--- src/rtl/exception_sequencer_if.sv ---
// Request/commit bundle between the pipeline, the trap sequencer, CP0 and the PC register.
interface exception_sequencer_if;
  logic        req_syscall;
  logic        req_break;
  logic        req_teq;
  logic        irq_in;
  logic        req_eret;
  logic [31:0] req_pc;
  logic [31:0] status_in;
  logic [31:0] epc_in;
  logic        cp0_exception;
  logic        cp0_eret;
  logic [4:0]  cp0_cause;
  logic [31:0] cp0_pc;
  logic        pipe_stall;
  logic        pipe_flush;
  logic        pc_load;
  logic [31:0] pc_target;
  logic        busy;

  modport master (
    output req_syscall, req_break, req_teq, irq_in, req_eret, req_pc, status_in, epc_in,
    input  cp0_exception, cp0_eret, cp0_cause, cp0_pc, pipe_stall, pipe_flush,
           pc_load, pc_target, busy
  );

  modport slave (
    input  req_syscall, req_break, req_teq, irq_in, req_eret, req_pc, status_in, epc_in,
    output cp0_exception, cp0_eret, cp0_cause, cp0_pc, pipe_stall, pipe_flush,
           pc_load, pc_target, busy
  );
endinterface

--- src/rtl/exception_sequencer.sv ---
// Fixed-priority trap arbiter that sequences exception/ERET commits into CP0,
// stalls and flushes the pipeline, and redirects the PC.
module exception_sequencer #(
  parameter int unsigned FLUSH_CYCLES = 2,
  parameter logic [31:0] EXC_VECTOR   = 32'h0040_0004
) (
  input logic                  clk_in,
  input logic                  reset_in,
  exception_sequencer_if.slave seq_if
);

  typedef enum logic [2:0] {IDLE, COMMIT, FLUSH, REDIRECT, ERET} state_e;

  localparam logic [3:0] FlushInit = 4'(FLUSH_CYCLES - 1);

  state_e      state_q, state_d;
  logic [3:0]  cnt_q, cnt_d;
  logic [4:0]  cause_q, cause_d;
  logic [31:0] pc_q, pc_d;

  logic        exc_o, eret_o, stall_o, flush_o, load_o;
  logic [4:0]  cause_o;
  logic [31:0] epc_o, target_o;

  logic        gie, en_sys, en_brk, en_teq, en_irq;
  logic        unused_status;

  assign gie    = seq_if.status_in[0];
  assign en_sys = gie & seq_if.status_in[1] & seq_if.req_syscall;
  assign en_brk = gie & seq_if.status_in[2] & seq_if.req_break;
  assign en_teq = gie & seq_if.status_in[3] & seq_if.req_teq;
  assign en_irq = gie & seq_if.status_in[4] & seq_if.irq_in;
  assign unused_status = ^seq_if.status_in[31:5];

  always_ff @(posedge clk_in or posedge reset_in) begin
    if (reset_in) begin
      state_q <= IDLE;
      cnt_q   <= '0;
      cause_q <= '0;
      pc_q    <= '0;
    end else begin
      state_q <= state_d;
      cnt_q   <= cnt_d;
      cause_q <= cause_d;
      pc_q    <= pc_d;
    end
  end

  always_comb begin
    state_d  = state_q;
    cnt_d    = cnt_q;
    cause_d  = cause_q;
    pc_d     = pc_q;
    exc_o    = 1'b0;
    eret_o   = 1'b0;
    stall_o  = 1'b0;
    flush_o  = 1'b0;
    load_o   = 1'b0;
    cause_o  = '0;
    epc_o    = '0;
    target_o = '0;
    case (state_q)
      IDLE: begin
        // Arbitration order doubles as priority: the first eligible source wins.
        if (en_sys) begin
          state_d = COMMIT; cause_d = 5'd8;  pc_d = seq_if.req_pc;
        end else if (en_brk) begin
          state_d = COMMIT; cause_d = 5'd9;  pc_d = seq_if.req_pc;
        end else if (en_teq) begin
          state_d = COMMIT; cause_d = 5'd13; pc_d = seq_if.req_pc;
        end else if (en_irq) begin
          state_d = COMMIT; cause_d = 5'd0;  pc_d = seq_if.req_pc;
        end else if (seq_if.req_eret) begin
          state_d = ERET;
        end
      end
      COMMIT: begin
        exc_o   = 1'b1;
        stall_o = 1'b1;
        flush_o = 1'b1;
        cause_o = cause_q;
        epc_o   = pc_q;
        cnt_d   = FlushInit;
        state_d = FLUSH;
      end
      FLUSH: begin
        stall_o = 1'b1;
        if (cnt_q == 4'd0) state_d = REDIRECT;
        else               cnt_d   = cnt_q - 4'd1;
      end
      REDIRECT: begin
        stall_o  = 1'b1;
        load_o   = 1'b1;
        target_o = EXC_VECTOR;
        state_d  = IDLE;
      end
      ERET: begin
        eret_o   = 1'b1;
        load_o   = 1'b1;
        stall_o  = 1'b1;
        flush_o  = 1'b1;
        target_o = seq_if.epc_in;
        state_d  = IDLE;
      end
      default: state_d = IDLE;
    endcase
  end

  assign seq_if.cp0_exception = exc_o;
  assign seq_if.cp0_eret      = eret_o;
  assign seq_if.cp0_cause     = cause_o;
  assign seq_if.cp0_pc        = epc_o;
  assign seq_if.pipe_stall    = stall_o;
  assign seq_if.pipe_flush    = flush_o;
  assign seq_if.pc_load       = load_o;
  assign seq_if.pc_target     = target_o;
  assign seq_if.busy          = (state_q != IDLE);

endmodule

--- src/flat_wrapper.sv ---
// flat-port wrapper written by rule: the top's interface ports become plain ports
module exception_sequencer_flat 
#(
  parameter int unsigned FLUSH_CYCLES = 2,
  parameter logic [31:0] EXC_VECTOR   = 32'h0040_0004
)
  (clk_in, reset_in, seq_if_req_syscall, seq_if_req_break, seq_if_req_teq, seq_if_irq_in, seq_if_req_eret, seq_if_req_pc, seq_if_status_in, seq_if_epc_in, seq_if_cp0_exception, seq_if_cp0_eret, seq_if_cp0_cause, seq_if_cp0_pc, seq_if_pipe_stall, seq_if_pipe_flush, seq_if_pc_load, seq_if_pc_target, seq_if_busy);
  exception_sequencer_if seq_if_i ();
  input logic clk_in;
  input logic reset_in;
  input wire logic [$bits(seq_if_i.req_syscall)-1:0] seq_if_req_syscall;
  input wire logic [$bits(seq_if_i.req_break)-1:0] seq_if_req_break;
  input wire logic [$bits(seq_if_i.req_teq)-1:0] seq_if_req_teq;
  input wire logic [$bits(seq_if_i.irq_in)-1:0] seq_if_irq_in;
  input wire logic [$bits(seq_if_i.req_eret)-1:0] seq_if_req_eret;
  input wire logic [$bits(seq_if_i.req_pc)-1:0] seq_if_req_pc;
  input wire logic [$bits(seq_if_i.status_in)-1:0] seq_if_status_in;
  input wire logic [$bits(seq_if_i.epc_in)-1:0] seq_if_epc_in;
  output wire logic [$bits(seq_if_i.cp0_exception)-1:0] seq_if_cp0_exception;
  output wire logic [$bits(seq_if_i.cp0_eret)-1:0] seq_if_cp0_eret;
  output wire logic [$bits(seq_if_i.cp0_cause)-1:0] seq_if_cp0_cause;
  output wire logic [$bits(seq_if_i.cp0_pc)-1:0] seq_if_cp0_pc;
  output wire logic [$bits(seq_if_i.pipe_stall)-1:0] seq_if_pipe_stall;
  output wire logic [$bits(seq_if_i.pipe_flush)-1:0] seq_if_pipe_flush;
  output wire logic [$bits(seq_if_i.pc_load)-1:0] seq_if_pc_load;
  output wire logic [$bits(seq_if_i.pc_target)-1:0] seq_if_pc_target;
  output wire logic [$bits(seq_if_i.busy)-1:0] seq_if_busy;
  assign seq_if_i.req_syscall = seq_if_req_syscall;
  assign seq_if_i.req_break = seq_if_req_break;
  assign seq_if_i.req_teq = seq_if_req_teq;
  assign seq_if_i.irq_in = seq_if_irq_in;
  assign seq_if_i.req_eret = seq_if_req_eret;
  assign seq_if_i.req_pc = seq_if_req_pc;
  assign seq_if_i.status_in = seq_if_status_in;
  assign seq_if_i.epc_in = seq_if_epc_in;
  assign seq_if_cp0_exception = seq_if_i.cp0_exception;
  assign seq_if_cp0_eret = seq_if_i.cp0_eret;
  assign seq_if_cp0_cause = seq_if_i.cp0_cause;
  assign seq_if_cp0_pc = seq_if_i.cp0_pc;
  assign seq_if_pipe_stall = seq_if_i.pipe_stall;
  assign seq_if_pipe_flush = seq_if_i.pipe_flush;
  assign seq_if_pc_load = seq_if_i.pc_load;
  assign seq_if_pc_target = seq_if_i.pc_target;
  assign seq_if_busy = seq_if_i.busy;
  exception_sequencer #(.FLUSH_CYCLES(FLUSH_CYCLES), .EXC_VECTOR(EXC_VECTOR)) u_core (.clk_in(clk_in), .reset_in(reset_in), .seq_if(seq_if_i));
endmodule
--- config.mk ---
export PLATFORM = ihp-sg13g2
export DESIGN_NAME = exception_sequencer_flat
export DESIGN_NICKNAME = d
export VERILOG_FILES = /design/src/rtl/exception_sequencer_if.sv /design/src/rtl/exception_sequencer.sv /design/src/flat_wrapper.sv
export SDC_FILE = /design/constraint.sdc
export NUM_CORES = 1
export LEC_CHECK = 0
export ABC_AREA = 0
export BUFFER_PORTS_ARGS = -buffer_cell sg13g2_buf_2
export CAP_MARGIN = 10
export CORE_MARGIN = 20
export CORE_UTILIZATION = 46
export DETAILED_ROUTE_END_ITERATION = 8
export GPL_TIMING_DRIVEN = 0
export PLACE_DENSITY = 0.84
export SLEW_MARGIN = 15
export SYNTH_ARGS = -nofsm -noshare
export SYNTH_HDL_FRONTEND = slang
export SYNTH_SLANG_ARGS = --single-unit
--- constraint.sdc ---
create_clock -name clk_in -period 2.9 [get_ports clk_in]
set_input_delay 0.145 -clock clk_in [delete_from_list [all_inputs] [get_ports clk_in]]
set_output_delay 0.145 -clock clk_in [all_outputs]
set_load 0.1 [all_outputs]
## After elaboration in Yosys (flattened, before gate mapping)

Cells that the tools add are included.

- Reduce and logical (&&, ||, !) cells: 11
- Shift-type cells: 0
- Bitwise gates (word level): 8
- Equal/unequal tests: 7
- Add/subtract/negate cells: 1
- Multipliers: 0
- Muxes and demuxes: 25
- $lt $le $gt $ge: 0
- Divide/modulo/power cells: 0

Operators by type and width:

| cell | count |
|---|---|
| $mux W32 | 5 |
| $pmux W32 S2 | 1 |
| $mux W5 | 5 |
| $mux W3 | 6 |
| $pmux W3 S3 | 1 |
| $and A1 B1 Y1 | 8 |
| $pmux W4 S2 | 1 |
| $eq A3 B2 Y1 const B | 2 |
| $ne A6 B2 Y1 const B | 1 |
| $reduce_and A2 Y1 | 3 |
| $mux W1 | 5 |
| $logic_not A4 Y1 | 1 |
| $mux W4 | 1 |
| $reduce_bool A4 Y1 | 1 |
| $reduce_or A2 Y1 | 2 |
| $reduce_or A4 Y1 | 1 |
| $sub A4 B1 Y4 const B | 1 |
| $eq A3 B1 Y1 const B | 1 |
| $eq A3 B3 Y1 const B | 1 |
| $logic_not A3 Y1 | 1 |
| $reduce_bool A3 Y1 | 1 |
| $ne A2 B1 Y1 const B | 1 |
| $ne A2 B2 Y1 const B | 1 |
| $reduce_bool A2 Y1 | 1 |

- Bits in latches: 0
- Memory bits (writable): 0
- Word-level logic and storage cells: 56
- Bits in read-only memories: 0
- Flip-flop bits (word level): 44
- Memories kept: 0
- Output and inout port bits: 75
- Input port bits: 103

## Depth between registers and ports, before layout

Gate-level depths: netlist of run 1.

- Word-level depth: 7
- Mapped depth: 6
- Mapped depth without buffers: 4

## Least setup slack after synthesis of run 1

OpenSTA, ideal clock, no wires.

- Path type: reg2out
- Start point: register u_core.state_q[0]
- End point: output seq_if_cp0_pc[22]
- Data arrival time: 1.302 ns
- Required time: 2.755 ns
- Buffers on the path: 1
- Setup slack: 1.453 ns
- Stages on the path, launching flop included: 5
- Cells stage by stage: dfrbpq_1 > inv_1 > nor3_2 > buf_1 > and2_1

- Word-level cells in the longest chain between the ends: 2

RTL lines:

| element | line | source |
|---|---|---|
| from (decl) | exception_sequencer.sv:16 | `state_e state_q, state_d;` |
| from (signal assigned) | exception_sequencer.sv:42 | `state_q <= state_d;` |
| $eq A3 B1 Y1 | exception_sequencer.sv:62 | `case (state_q)` |
| $mux W32 | exception_sequencer.sv:62 |  |
| to (decl) | flat_wrapper.sv:22 | `output wire logic [$bits(seq_if_i.cp0_pc)-1:0] seq_if_cp0_pc;` |

Every way passes these cells.

## Worst setup path after layout of run 1

- Start point: register u_core.state_q[0]
- End point: output seq_if_cp0_cause[0]

- Word-level cells in the longest chain between the ends: 2

RTL lines:

| element | line | source |
|---|---|---|
| $eq A3 B1 Y1 | exception_sequencer.sv:62 |  |
| $mux W5 | exception_sequencer.sv:62 |  |
| to (decl) | flat_wrapper.sv:21 | `output wire logic [$bits(seq_if_i.cp0_cause)-1:0] seq_if_cp0_cause;` |

Every way passes these cells.

==> results of run 1 <==
area by class of cell:
type                            count  area (µm²)  area share (%)
Clock buffer                        9         131            2.32
Buffer                             14         238            4.21
Inverter                            6        32.7           0.579
Tie cell                            2        14.5           0.257
Timing Repair Buffer              166        1470            26.1
Sequential cell                    42        2060            36.5
Clock inverter                      6        32.7           0.579
Multi-Input combinational cell    145        1660            29.5
sequential cells by signal, summed over array words and instances, names as in the netlist:
register and cells:
u_core.pc_q 32, u_core.cause_q 3, u_core.cnt_q 4, u_core.state_q 3
worst paths after layout:
check / from / end / slack [ns] / cells after the start
setup reg to reg: u_core.state_q[0] / u_core.pc_q[5] / 1.55 / 7
hold reg to reg: u_core.cnt_q[3] / u_core.cnt_q[3] / 0.29 / 1
setup / recovery: u_core.state_q[0] / seq_if_cp0_cause[0] / 1.37 / 6
min in group asynchronous: reset_in / u_core.pc_q[9] / 0.40 / 4
hold / removal: seq_if_req_eret / u_core.state_q[2] / 0.07 / 3
max in group asynchronous: reset_in / u_core.pc_q[0] / 2.19 / 5
worst max-delay path, delay by kind of cell (launching register included):
family,cells,cell delay [ns]
DFF,1,0.23
buffers and inverters,4,0.60
and+or+nand+nor,2,0.33
cell usage in the layout (no fill, tap or decap), drive strengths merged:
| cell type | count |
|---|---|
| nor3 | 3 |
| nor2 | 5 |
| and2 | 67 |
| nor2b | 3 |
| xnor2 | 1 |
| nand2 | 5 |
| a21oi | 4 |
| dfrbpq | 42 |
| tielo | 2 |
| mux2 | 34 |
| a22oi | 3 |
| nand3 | 3 |
| buf | 189 |
| o21ai | 6 |
| inv | 12 |
| or2 | 4 |
| nand4 | 1 |
| nand2b | 3 |
| a21o | 3 |
per-layer routing:
metal   vias to the layer above  GRT usage [%]  part of all wire [%]
Metal2                      846           18.7                    52
Metal3                       21           13.1                    47
Metal1                     1068              -                     -
Metal4                        0              0                   1.0
Metal5                        -              0                     0
cells by family (layout without fill, tap and decap cells):
logic type             Yosys count  in the layout  synth area share (%)
other                            1              2                 0.181
buffers and inverters           20            201                  6.76
XOR/XNOR                         1              1                 0.363
AND/OR/NAND/NOR                 94             94                  21.6
flip-flops                      42             42                  51.5
multiplexers                    34             34                  15.6
AO/OA/AOI/OAI                   16             16                  4.04
report_power, final:
part	internal [mW]	total, mW	switching (mW)
Sequential	1.14	1.24	0.0941
Clock	0.120	0.250	0.129
Combinational	0.485	1.57	1.09
per-stage QoR:
step	setup WS [ns]	cell area [µm²]	std cells	utilization (%)	total power, mW
after CTS	1.34	5640	390	70.1	3.08
after detailed placement	1.55	5480	375	68.0	2.83
after global routing	1.22	5640	390	70.1	3.18
after global placement	1.51	5350	357	66.4	2.78
after floorplan	1.45	4010	209	-	2.49
final	1.37	5640	390	70.1	3.06
==> flow_metrics.env, run 1 <==
export IMPL_outcome="finished clean"
export IMPL_synth_most_common_cell="and2_1"
export IMPL_timing_hold_ws_ns=0.0675
export IMPL_post_dp_hpwl_um=8670
export IMPL_max_stage_delay_ns=0.23
export IMPL_design_core_area_um2=8050
export IMPL_timing_final_crit_share_pct=52.8
export IMPL_worst_ep_required_time_ns=2.76
export IMPL_n_tap_cell=0
export IMPL_fin_setup_tns_ns=0
export IMPL_cp_common_cell="buf_1"
export IMPL_maxSlewViolCount=0
export IMPL_start_util_pct=49.7
export IMPL_clk_transition_reported_paths_ns=0.05
export IMPL_maxCapViolCount=0
export IMPL_antenna_cells=0
export IMPL_drtPass1Iterations=4
export IMPL_synth_area_leaders="dfrbpq_1, and2_1, mux2_1, buf_16, mux2_2"
export IMPL_vdd_ir_drop_max_mv=4.71
export IMPL_htreeDepth=3
export IMPL_die_y_um=133
export IMPL_crit_fanout=8
export IMPL_period_needed_ns=1.53
export IMPL_drt_total_wl_um=10200
export IMPL_wl_metal4_um=104
export IMPL_ys_ff_latch=42
export IMPL_dr_wl_metal3_um=4830
export IMPL_worst_pin_slew_ns=0.239
export IMPL_drtIter0Drc=79
export IMPL_wirelength_metal2_um=5270
export IMPL_die_area_um2=17800
export IMPL_grt_pass1_vias=2089
export IMPL_io_pins=178
export IMPL_finClkSkew_ns=0.00406
export IMPL_cp_arrival_ns=1.39
export IMPL_avgRoutedWirePerCell_um=26.2
export IMPL_die_w_um=133
export IMPL_yosys_area_top_type_share_pct=51.5
export IMPL_yosysTopAreaCell="dfrbpq_1"
export IMPL_yosysWarnings=1
export IMPL_synth_cell_types=27
export IMPL_grt_max_degree=9
export IMPL_worst_slew_margin_rel_pct=90.5
export IMPL_portBuffers=148
export IMPL_synthesis_area_um2=4000
export IMPL_hold_path_class="in2reg"
export IMPL_finalSetupViolCount=0
export IMPL_dominantRegCellSynth="dfrbpq_1"
export IMPL_vias_per_cell=4.96
export IMPL_crit_type="reg2out"
export IMPL_rows=23
export IMPL_drv_fanout=0
export IMPL_grt_antenna_before_repair=0
export IMPL_syn_area_per_cell_um2=19.2
export IMPL_fill_cells=368
export IMPL_clock_sinks=42
export IMPL_rsz0062_at_grt="false"
export IMPL_num_vias=1935
export IMPL_routabilityCongestion=0.620
export IMPL_fmax_mhz=653
export IMPL_drive_gt1_share_pct=44.4
export IMPL_seq_area_frac_synth_pct=51.5
export IMPL_p_leak_nw=198
export IMPL_power_density_nw_per_um2=542
export IMPL_grt_pass1_wl_um=14900
export IMPL_nets=489
export IMPL_cts_repair_resized=0
export IMPL_synth_commonest_cells="and2_1, dfrbpq_1, mux2_1"
export IMPL_root_buffer="buf_4"
export IMPL_crit_chain="inv_1 -> nor3_2 -> buf_1 -> buf_1 -> and2_1 -> buf_2"
export IMPL_crit_path_end_kind="output pin"
export IMPL_clockBufferDepth=2
export IMPL_grt_usage_pct=7.79
export IMPL_drc=0
export IMPL_cp_slowest_cell="dfrbpq_1"
export IMPL_final_hold_viol_count=0
export IMPL_cts_tree="built"
export IMPL_synthCells=208
export IMPL_overflow=0
export IMPL_cts_buffers=9
export IMPL_drtAntennaViolNets=0
export IMPL_hold_buffers=0
export IMPL_postCtsSetupRepairBufs=0
export IMPL_clk_latency_ns=0.22
export IMPL_syn2layout_area_growth_pct=41.1
export IMPL_start_kind="flip-flop"
(Power assumes the default switching activity.)
==> run 2, diff against run 1 <==
--- a/config.mk
+++ b/config.mk
@@ -5,14 +5,14 @@
 export SDC_FILE = /design/constraint.sdc
 export NUM_CORES = 1
 export LEC_CHECK = 0
-export ABC_AREA = 0
+export ABC_AREA = 1
 export BUFFER_PORTS_ARGS = -buffer_cell sg13g2_buf_2
 export CAP_MARGIN = 10
 export CORE_MARGIN = 20
-export CORE_UTILIZATION = 46
+export CORE_UTILIZATION = 40
 export DETAILED_ROUTE_END_ITERATION = 8
 export GPL_TIMING_DRIVEN = 0
-export PLACE_DENSITY = 0.84
+export PLACE_DENSITY = 0.76
 export SLEW_MARGIN = 15
 export SYNTH_ARGS = -nofsm -noshare
 export SYNTH_HDL_FRONTEND = slang
==> constraint.sdc (replaced) <==
create_clock -name clk_in -period 1.3 [get_ports clk_in]
set_input_delay 0.065 -clock clk_in [delete_from_list [all_inputs] [get_ports clk_in]]
set_output_delay 0.065 -clock clk_in [all_outputs]
set_load 0.1 [all_outputs]
==> flow_metrics.env, run 2 <==
export IMPL_synthMuxAreaShare_pct=0
export IMPL_worst_slew_margin_rel_pct=90.6
export IMPL_finalSetupViolCount=0
export IMPL_maxSlewViolCount=0
export IMPL_timing_hold_ws_ns=0.0130
export IMPL_hold_path_class="in2reg"
export IMPL_whs_endpoint="u_core.pc_q[20]"
export IMPL_clock_sinks=42
export IMPL_portBuffers=148
export IMPL_num_vias=2542
export IMPL_reg2reg_from="u_core.state_q[0]"
export IMPL_worst_pin_slew_ns=0.235
export IMPL_reg2reg_slack_ns=0.12
export IMPL_clk_transition_reported_paths_ns=0.04
export IMPL_syn2layout_area_growth_pct=75.7
export IMPL_antenna_cells=0
export IMPL_synth_cell_types=24
export IMPL_synthesis_area_um2=4230
export IMPL_power_density_nw_per_um2=1050
export IMPL_drt_total_wl_um=14100
export IMPL_vdd_ir_drop_max_mv=22.7
export IMPL_cts_buffers=9
export IMPL_vias_per_cell=5.00
export IMPL_synth_most_common_cell="nor2b_1"
export IMPL_layout_common_cells="buf_2, inv_1, nor2b_2"
export IMPL_yosysTopAreaCell="dfrbpq_1"
export IMPL_synth_comb_area_leader="simple AND/OR/NAND/NOR gates"
export IMPL_start_util_pct=42.1
export IMPL_p_leak_nw=252
export IMPL_fin_ws_ns=0.0713
export IMPL_design_core_area_um2=10000
export IMPL_maxCapViolCount=0
export IMPL_clockBufferDepth=2
export IMPL_synth_compound_area_share_pct=10.5
export IMPL_drtPass1Iterations=4
export IMPL_crit_fanout=8
export IMPL_crit_path_end_kind="output pin"
export IMPL_dominantRegCellSynth="dfrbpq_1"
export IMPL_period_needed_ns=1.23
export IMPL_cts_tree="built"
export IMPL_io_pins=178
export IMPL_drtAntennaViolNets=0
export IMPL_yosys_area_top_type_share_pct=48.6
export IMPL_stdcell_area_um2=7440
export IMPL_htreeDepth=3
export IMPL_synth_xor_area_share_pct=0.343
export IMPL_dp_slack_ns=-0.254
export IMPL_layout_commonest_cell="buf_2"
export IMPL_ys_ff_latch=42
export IMPL_finClkSkew_ns=0.00147
export IMPL_seq_area_frac_synth_pct=48.6
export IMPL_n_tap_cell=0
export IMPL_root_buffer="buf_4"
export IMPL_post_dp_hpwl_um=10100
export IMPL_regMostFlops="u_core.pc_q"
export IMPL_yosys_area_share_simple_pct=27.6
export IMPL_r2r_cells=8
export IMPL_die_w_um=143
export IMPL_start_kind="flip-flop"
export IMPL_grt_pass1_vias=2608
export IMPL_die_y_um=143
export IMPL_grt_pass1_wl_um=19200
export IMPL_yosysWarnings=1
export IMPL_rsz0062_at_grt="true"
export IMPL_placed_area_um2=6010
export IMPL_drive_gt1_share_pct=52.4
export IMPL_nets=607
export IMPL_top_regs="u_core.pc_q x32, u_core.cnt_q x4"
export IMPL_clk_latency_ns=0.23
export IMPL_grt_max_degree=9
export IMPL_p_total_mw=7.83
export IMPL_syn_area_per_cell_um2=14.6
export IMPL_overflow=0
export IMPL_hold_path_depth=3
export IMPL_final_hold_viol_count=0
export IMPL_drtIter0Drc=155
export IMPL_avgRoutedWirePerCell_um=27.8
export IMPL_crit_type="reg2out"
export IMPL_die_area_um2=20400
export IMPL_synth_commonest_cells="nor2b_1, inv_1, dfrbpq_1"
export IMPL_drc=0
export IMPL_rows=26
export IMPL_fmax_mhz=814
export IMPL_fill_cells=438
export IMPL_r2r_end="u_core.pc_q[2]"
export IMPL_worstHoldStart="seq_if_req_pc[20]"
export IMPL_worst_ep_required_time_ns=1.24
export IMPL_synth_area_leaders="dfrbpq_1, nor2b_1, o21ai_1, inv_1, nand2_1"
export IMPL_routabilityCongestion=0.542
export IMPL_outcome="finished clean"
export IMPL_cp_arrival_ns=1.16
export IMPL_largest_reg_flops=32
export IMPL_grt_usage_pct=8.79
export IMPL_grt_antenna_before_repair=0
export IMPL_drv_fanout=0
export IMPL_synthCells=289
export IMPL_timing_final_crit_share_pct=94.5
## run 2: changes by cell type after synthesis, sizes merged, moves of 4 or more
| cell | delta |
|---|---|
| or2 | -4 |
| nand3 | +6 |
| a21oi | +11 |
| nand2 | +31 |
| nor2b | +51 |
| mux2 | -34 |
| inv | +40 |
| nor2 | +28 |
| o21ai | +22 |
| and2 | -67 |
## run 2: worst max-delay path by stage
stage	slack, ns	end	from	cells past startpoint
6_report	0.07	seq_if_pc_target[26]	u_core.state_q[2]	7
5_1_grt	-0.02	seq_if_pc_target[0]	u_core.state_q[2]	7
4_1_cts	0.002	seq_if_pc_target[5]	u_core.state_q[2]	7
3_5_place_dp	-0.25	seq_if_pipe_flush	u_core.state_q[1]	8
3_3_place_gp	-0.05	u_core.state_q[2]	reset_in	2
2_1_floorplan	-0.50	seq_if_pc_target[22]	u_core.state_q[2]	4
## run 2: what timing repair did
| item | 4_1_cts | 5_1_grt |
|---|---|---|
| hold buffers | 7 | 14 |
| setup endpoints to repair | 65 | 57 |
| endpoints found under the hold margin | 7 | 14 |
| pin swaps | 2 | 5 |
| setup buffers | 9 | 3 |
| cloned | 0 | 0 |
| gates resized for setup | 79 | 45 |
## run 2: stage by stage
stage               utilization (%)  TNS (ns)  std cells
global placement               58.3     -1.92        438
finish                         74.0         0        508
global route                   74.0    -0.133        508
floorplan                         -    -19.79        290
CTS                            68.2         0        491
detailed placement             59.9     -4.87        460
## run 2: kinds of logic (layout without fill, tap and decap cells)
family / count (synthesis) / in the layout
buffers and inverters: 63 / 281
other: 1 / 2
xor gates and xnor gates: 1 / 1
DFF: 42 / 42
and+or+nand+nor: 139 / 139
AOI/OAI and AO/OA: 43 / 43
## run 2: routing by layer
metal / wire length, µm / track usage (%)
Metal2: 7480 / 22.0
Metal3: 6340 / 14.1
Metal4: 297 / 0
Metal5: 0 / 0
## run 2: layout make-up
type	instances	area [µm²]	share of cell area, %
timing repair buffer	203	2710	36.5
sequential	42	2060	27.7
multi-input combinational	183	1850	24.9
buffer	17	367	4.93
inverter	46	261	3.51
clock buffer	9	131	1.76
clock inverter	6	32.7	0.439
tie	2	14.5	0.195
## run 2: power breakdown
| group | internal [mW] | switching [mW] |
|---|---|---|
| Combinational | 1.75 | 2.82 |
| Clock | 0.268 | 0.291 |
| Sequential | 2.52 | 0.176 |
## run 2: critical path, cell delays in order (launching register included)
cell,delay (ns)
dfrbpq_2,0.21
inv_2,0.04
nor3_2,0.12
inv_4,0.07
buf_2,0.10
buf_2,0.14
nor2b_1,0.11
buf_8,0.14
==> run 3, diff against run 2 <==
==> constraint.sdc (replaced) <==
create_clock -name clk_in -period 1.3 [get_ports clk_in]
set_input_delay 0.065 -clock clk_in [delete_from_list [all_inputs] [get_ports clk_in]]
set_output_delay 0.065 -clock clk_in [all_outputs]
set_load 0.02 [all_outputs]
==> flow_metrics.env, run 3 (synthesized netlist as in run 2, its figures left out) <==
export IMPL_p_leak_nw=284
export IMPL_timing_hold_ws_ns=0.00692
export IMPL_layout_commonest_cell="buf_2"
export IMPL_worst_ep_required_time_ns=1.24
export IMPL_top_regs="u_core.pc_q x32, u_core.cnt_q x4"
export IMPL_die_w_um=143
export IMPL_drtAntennaViolNets=0
export IMPL_regMostFlops="u_core.pc_q"
export IMPL_hold_path_class="in2reg"
export IMPL_crit_chain="inv_1 -> nor3_2 -> inv_4 -> buf_2 -> buf_1 -> nor2b_1 -> buf_2"
export IMPL_die_area_um2=20400
export IMPL_fmax_mhz=803
export IMPL_num_vias=2384
export IMPL_crit_fanout=8
export IMPL_hold_path_depth=3
export IMPL_root_buffer="buf_4"
export IMPL_worstHoldStart="seq_if_req_pc[11]"
export IMPL_layout_common_cells="buf_2, inv_1, nor2b_1"
export IMPL_grt_max_degree=9
export IMPL_crit_type="reg2out"
export IMPL_grt_pass1_vias=2408
export IMPL_drt_total_wl_um=12000
export IMPL_maxSlewViolCount=0
export IMPL_dp_slack_ns=-0.224
export IMPL_cp_slowest_cell="dfrbpq_1"
export IMPL_post_dp_hpwl_um=9850
export IMPL_portBuffers=148
export IMPL_highest_layer="Metal4"
export IMPL_timing_final_crit_share_pct=95.8
export IMPL_drtPass1Iterations=4
export IMPL_start_kind="flip-flop"
export IMPL_overflow=0
export IMPL_max_stage_delay_ns=0.21
export IMPL_reg2reg_slack_ns=0.09
export IMPL_fin_setup_tns_ns=0
export IMPL_finalSetupViolCount=0
export IMPL_drive_gt1_share_pct=43.3
export IMPL_vias_per_cell=4.87
export IMPL_stdcell_count=490
export IMPL_routabilityCongestion=0.558
export IMPL_syn2layout_area_growth_pct=48.8
export IMPL_dr_wl_metal3_um=5990
export IMPL_finClkSkew_ns=0.00292
export IMPL_clockBufferDepth=2
export IMPL_largest_reg_flops=32
export IMPL_wl_metal4_um=246
export IMPL_start_util_pct=42.1
export IMPL_reg2reg_from="u_core.state_q[1]"
export IMPL_vdd_ir_drop_max_mv=6.87
export IMPL_cts_tree="built"
export IMPL_rows=26
export IMPL_final_seq_area_um2=2060
export IMPL_crit_family="buffers and inverters"
export IMPL_fin_ws_ns=0.0545
export IMPL_nets=589
export IMPL_drc=0
export IMPL_cts_buffers=9
export IMPL_power_density_nw_per_um2=896
export IMPL_worst_pin_slew_ns=0.237
export IMPL_maxCapViolCount=0
export IMPL_outcome="finished clean"
export IMPL_wirelength_metal2_um=5770
export IMPL_drtIter0Drc=76
export IMPL_grt_pass1_wl_um=17200
export IMPL_dp_cells=459
export IMPL_grt_usage_pct=7.75
export IMPL_clock_sinks=42
export IMPL_final_core_utilization_pct=62.7
export IMPL_crit_path_end_kind="output pin"
export IMPL_cp_arrival_ns=1.18
export IMPL_worst_slew_margin_rel_pct=90.6
export IMPL_drv_fanout=0
export IMPL_fill_cells=533
export IMPL_io_pins=178
export IMPL_grt_antenna_before_repair=0
export IMPL_clk_latency_ns=0.23
export IMPL_final_hold_viol_count=0
export IMPL_clk_transition_reported_paths_ns=0.04
export IMPL_whs_endpoint="u_core.pc_q[11]"
export IMPL_avgRoutedWirePerCell_um=24.5
export IMPL_die_y_um=143
export IMPL_period_needed_ns=1.25
export IMPL_multiInputGateArea_um2=1670
export IMPL_htreeDepth=3
export IMPL_n_tap_cell=0
export IMPL_design_core_area_um2=10000
export IMPL_r2r_end="u_core.pc_q[31]"
export IMPL_cp_common_cell="buf_2"
export IMPL_crit_buf_inv=5
export IMPL_r2r_cells=8
export IMPL_antenna_cells=0
[run 3: power breakdown]
part	internal (mW)	switching [mW]
sequential	2.52	0.163
combinational	1.14	1.26
clock	0.268	0.290
total	3.93	1.72
[run 3: final cells by class]
type | instances | area share, %
multi-input combinational | 183 | 26.5
clock inverter | 6 | 0.519
clock buffer | 9 | 2.07
buffer | 16 | 4.61
inverter | 46 | 4.12
timing repair buffer | 186 | 29.2
tie | 2 | 0.231
sequential | 42 | 32.7
[run 3: worst register-to-register path, stage by stage (launching register included)]
cell and delay [ns]:
dfrbpq_2 0.22, nor3_2 0.14, nand2_2 0.08, buf_8 0.10
buf_16 0.08, buf_2 0.13, buf_16 0.10, buf_2 0.14
a21oi_2 0.09
[run 3: through the flow]
step	power, mW	cell area (µm²)
after floorplan	4.07	4240
after detailed placement	4.86	5730
after global placement	4.73	5580
after global routing	5.95	6300
after CTS	5.49	6100
final	5.64	6300
[run 3: how the worst max path moves through the flow]
stage | startpoint | endpoint | slack, ns | depth (start not counted)
after global routing | u_core.state_q[2] | seq_if_pc_target[10] | -0.04 | 7
final | u_core.state_q[2] | seq_if_pc_target[10] | 0.05 | 7
after CTS | u_core.state_q[1] | u_core.pc_q[31] | 0.003 | 8
after detailed placement | seq_if_status_in[0] | u_core.pc_q[0] | -0.22 | 12
after floorplan | u_core.state_q[0] | seq_if_cp0_pc[22] | 0.23 | 6
after global placement | reset_in | u_core.state_q[2] | -0.05 | 2
[run 3: what timing repair did]
item / CTS / global route
gates cloned: 0 / 0
pin swaps: 1 / 3
resized for setup: 12 / 22
hold endpoints to repair: 9 / 3
setup endpoints to repair: 64 / 56
hold buffers: 9 / 3
setup buffers: 2 / 3
[run 3: layer usage]
metal / vias to the layer above / global-route usage [%]
Metal1: 1313 / -
Metal2: 1027 / 18.1
Metal3: 44 / 13.4
Metal4: 0 / 0
Metal5: - / 0
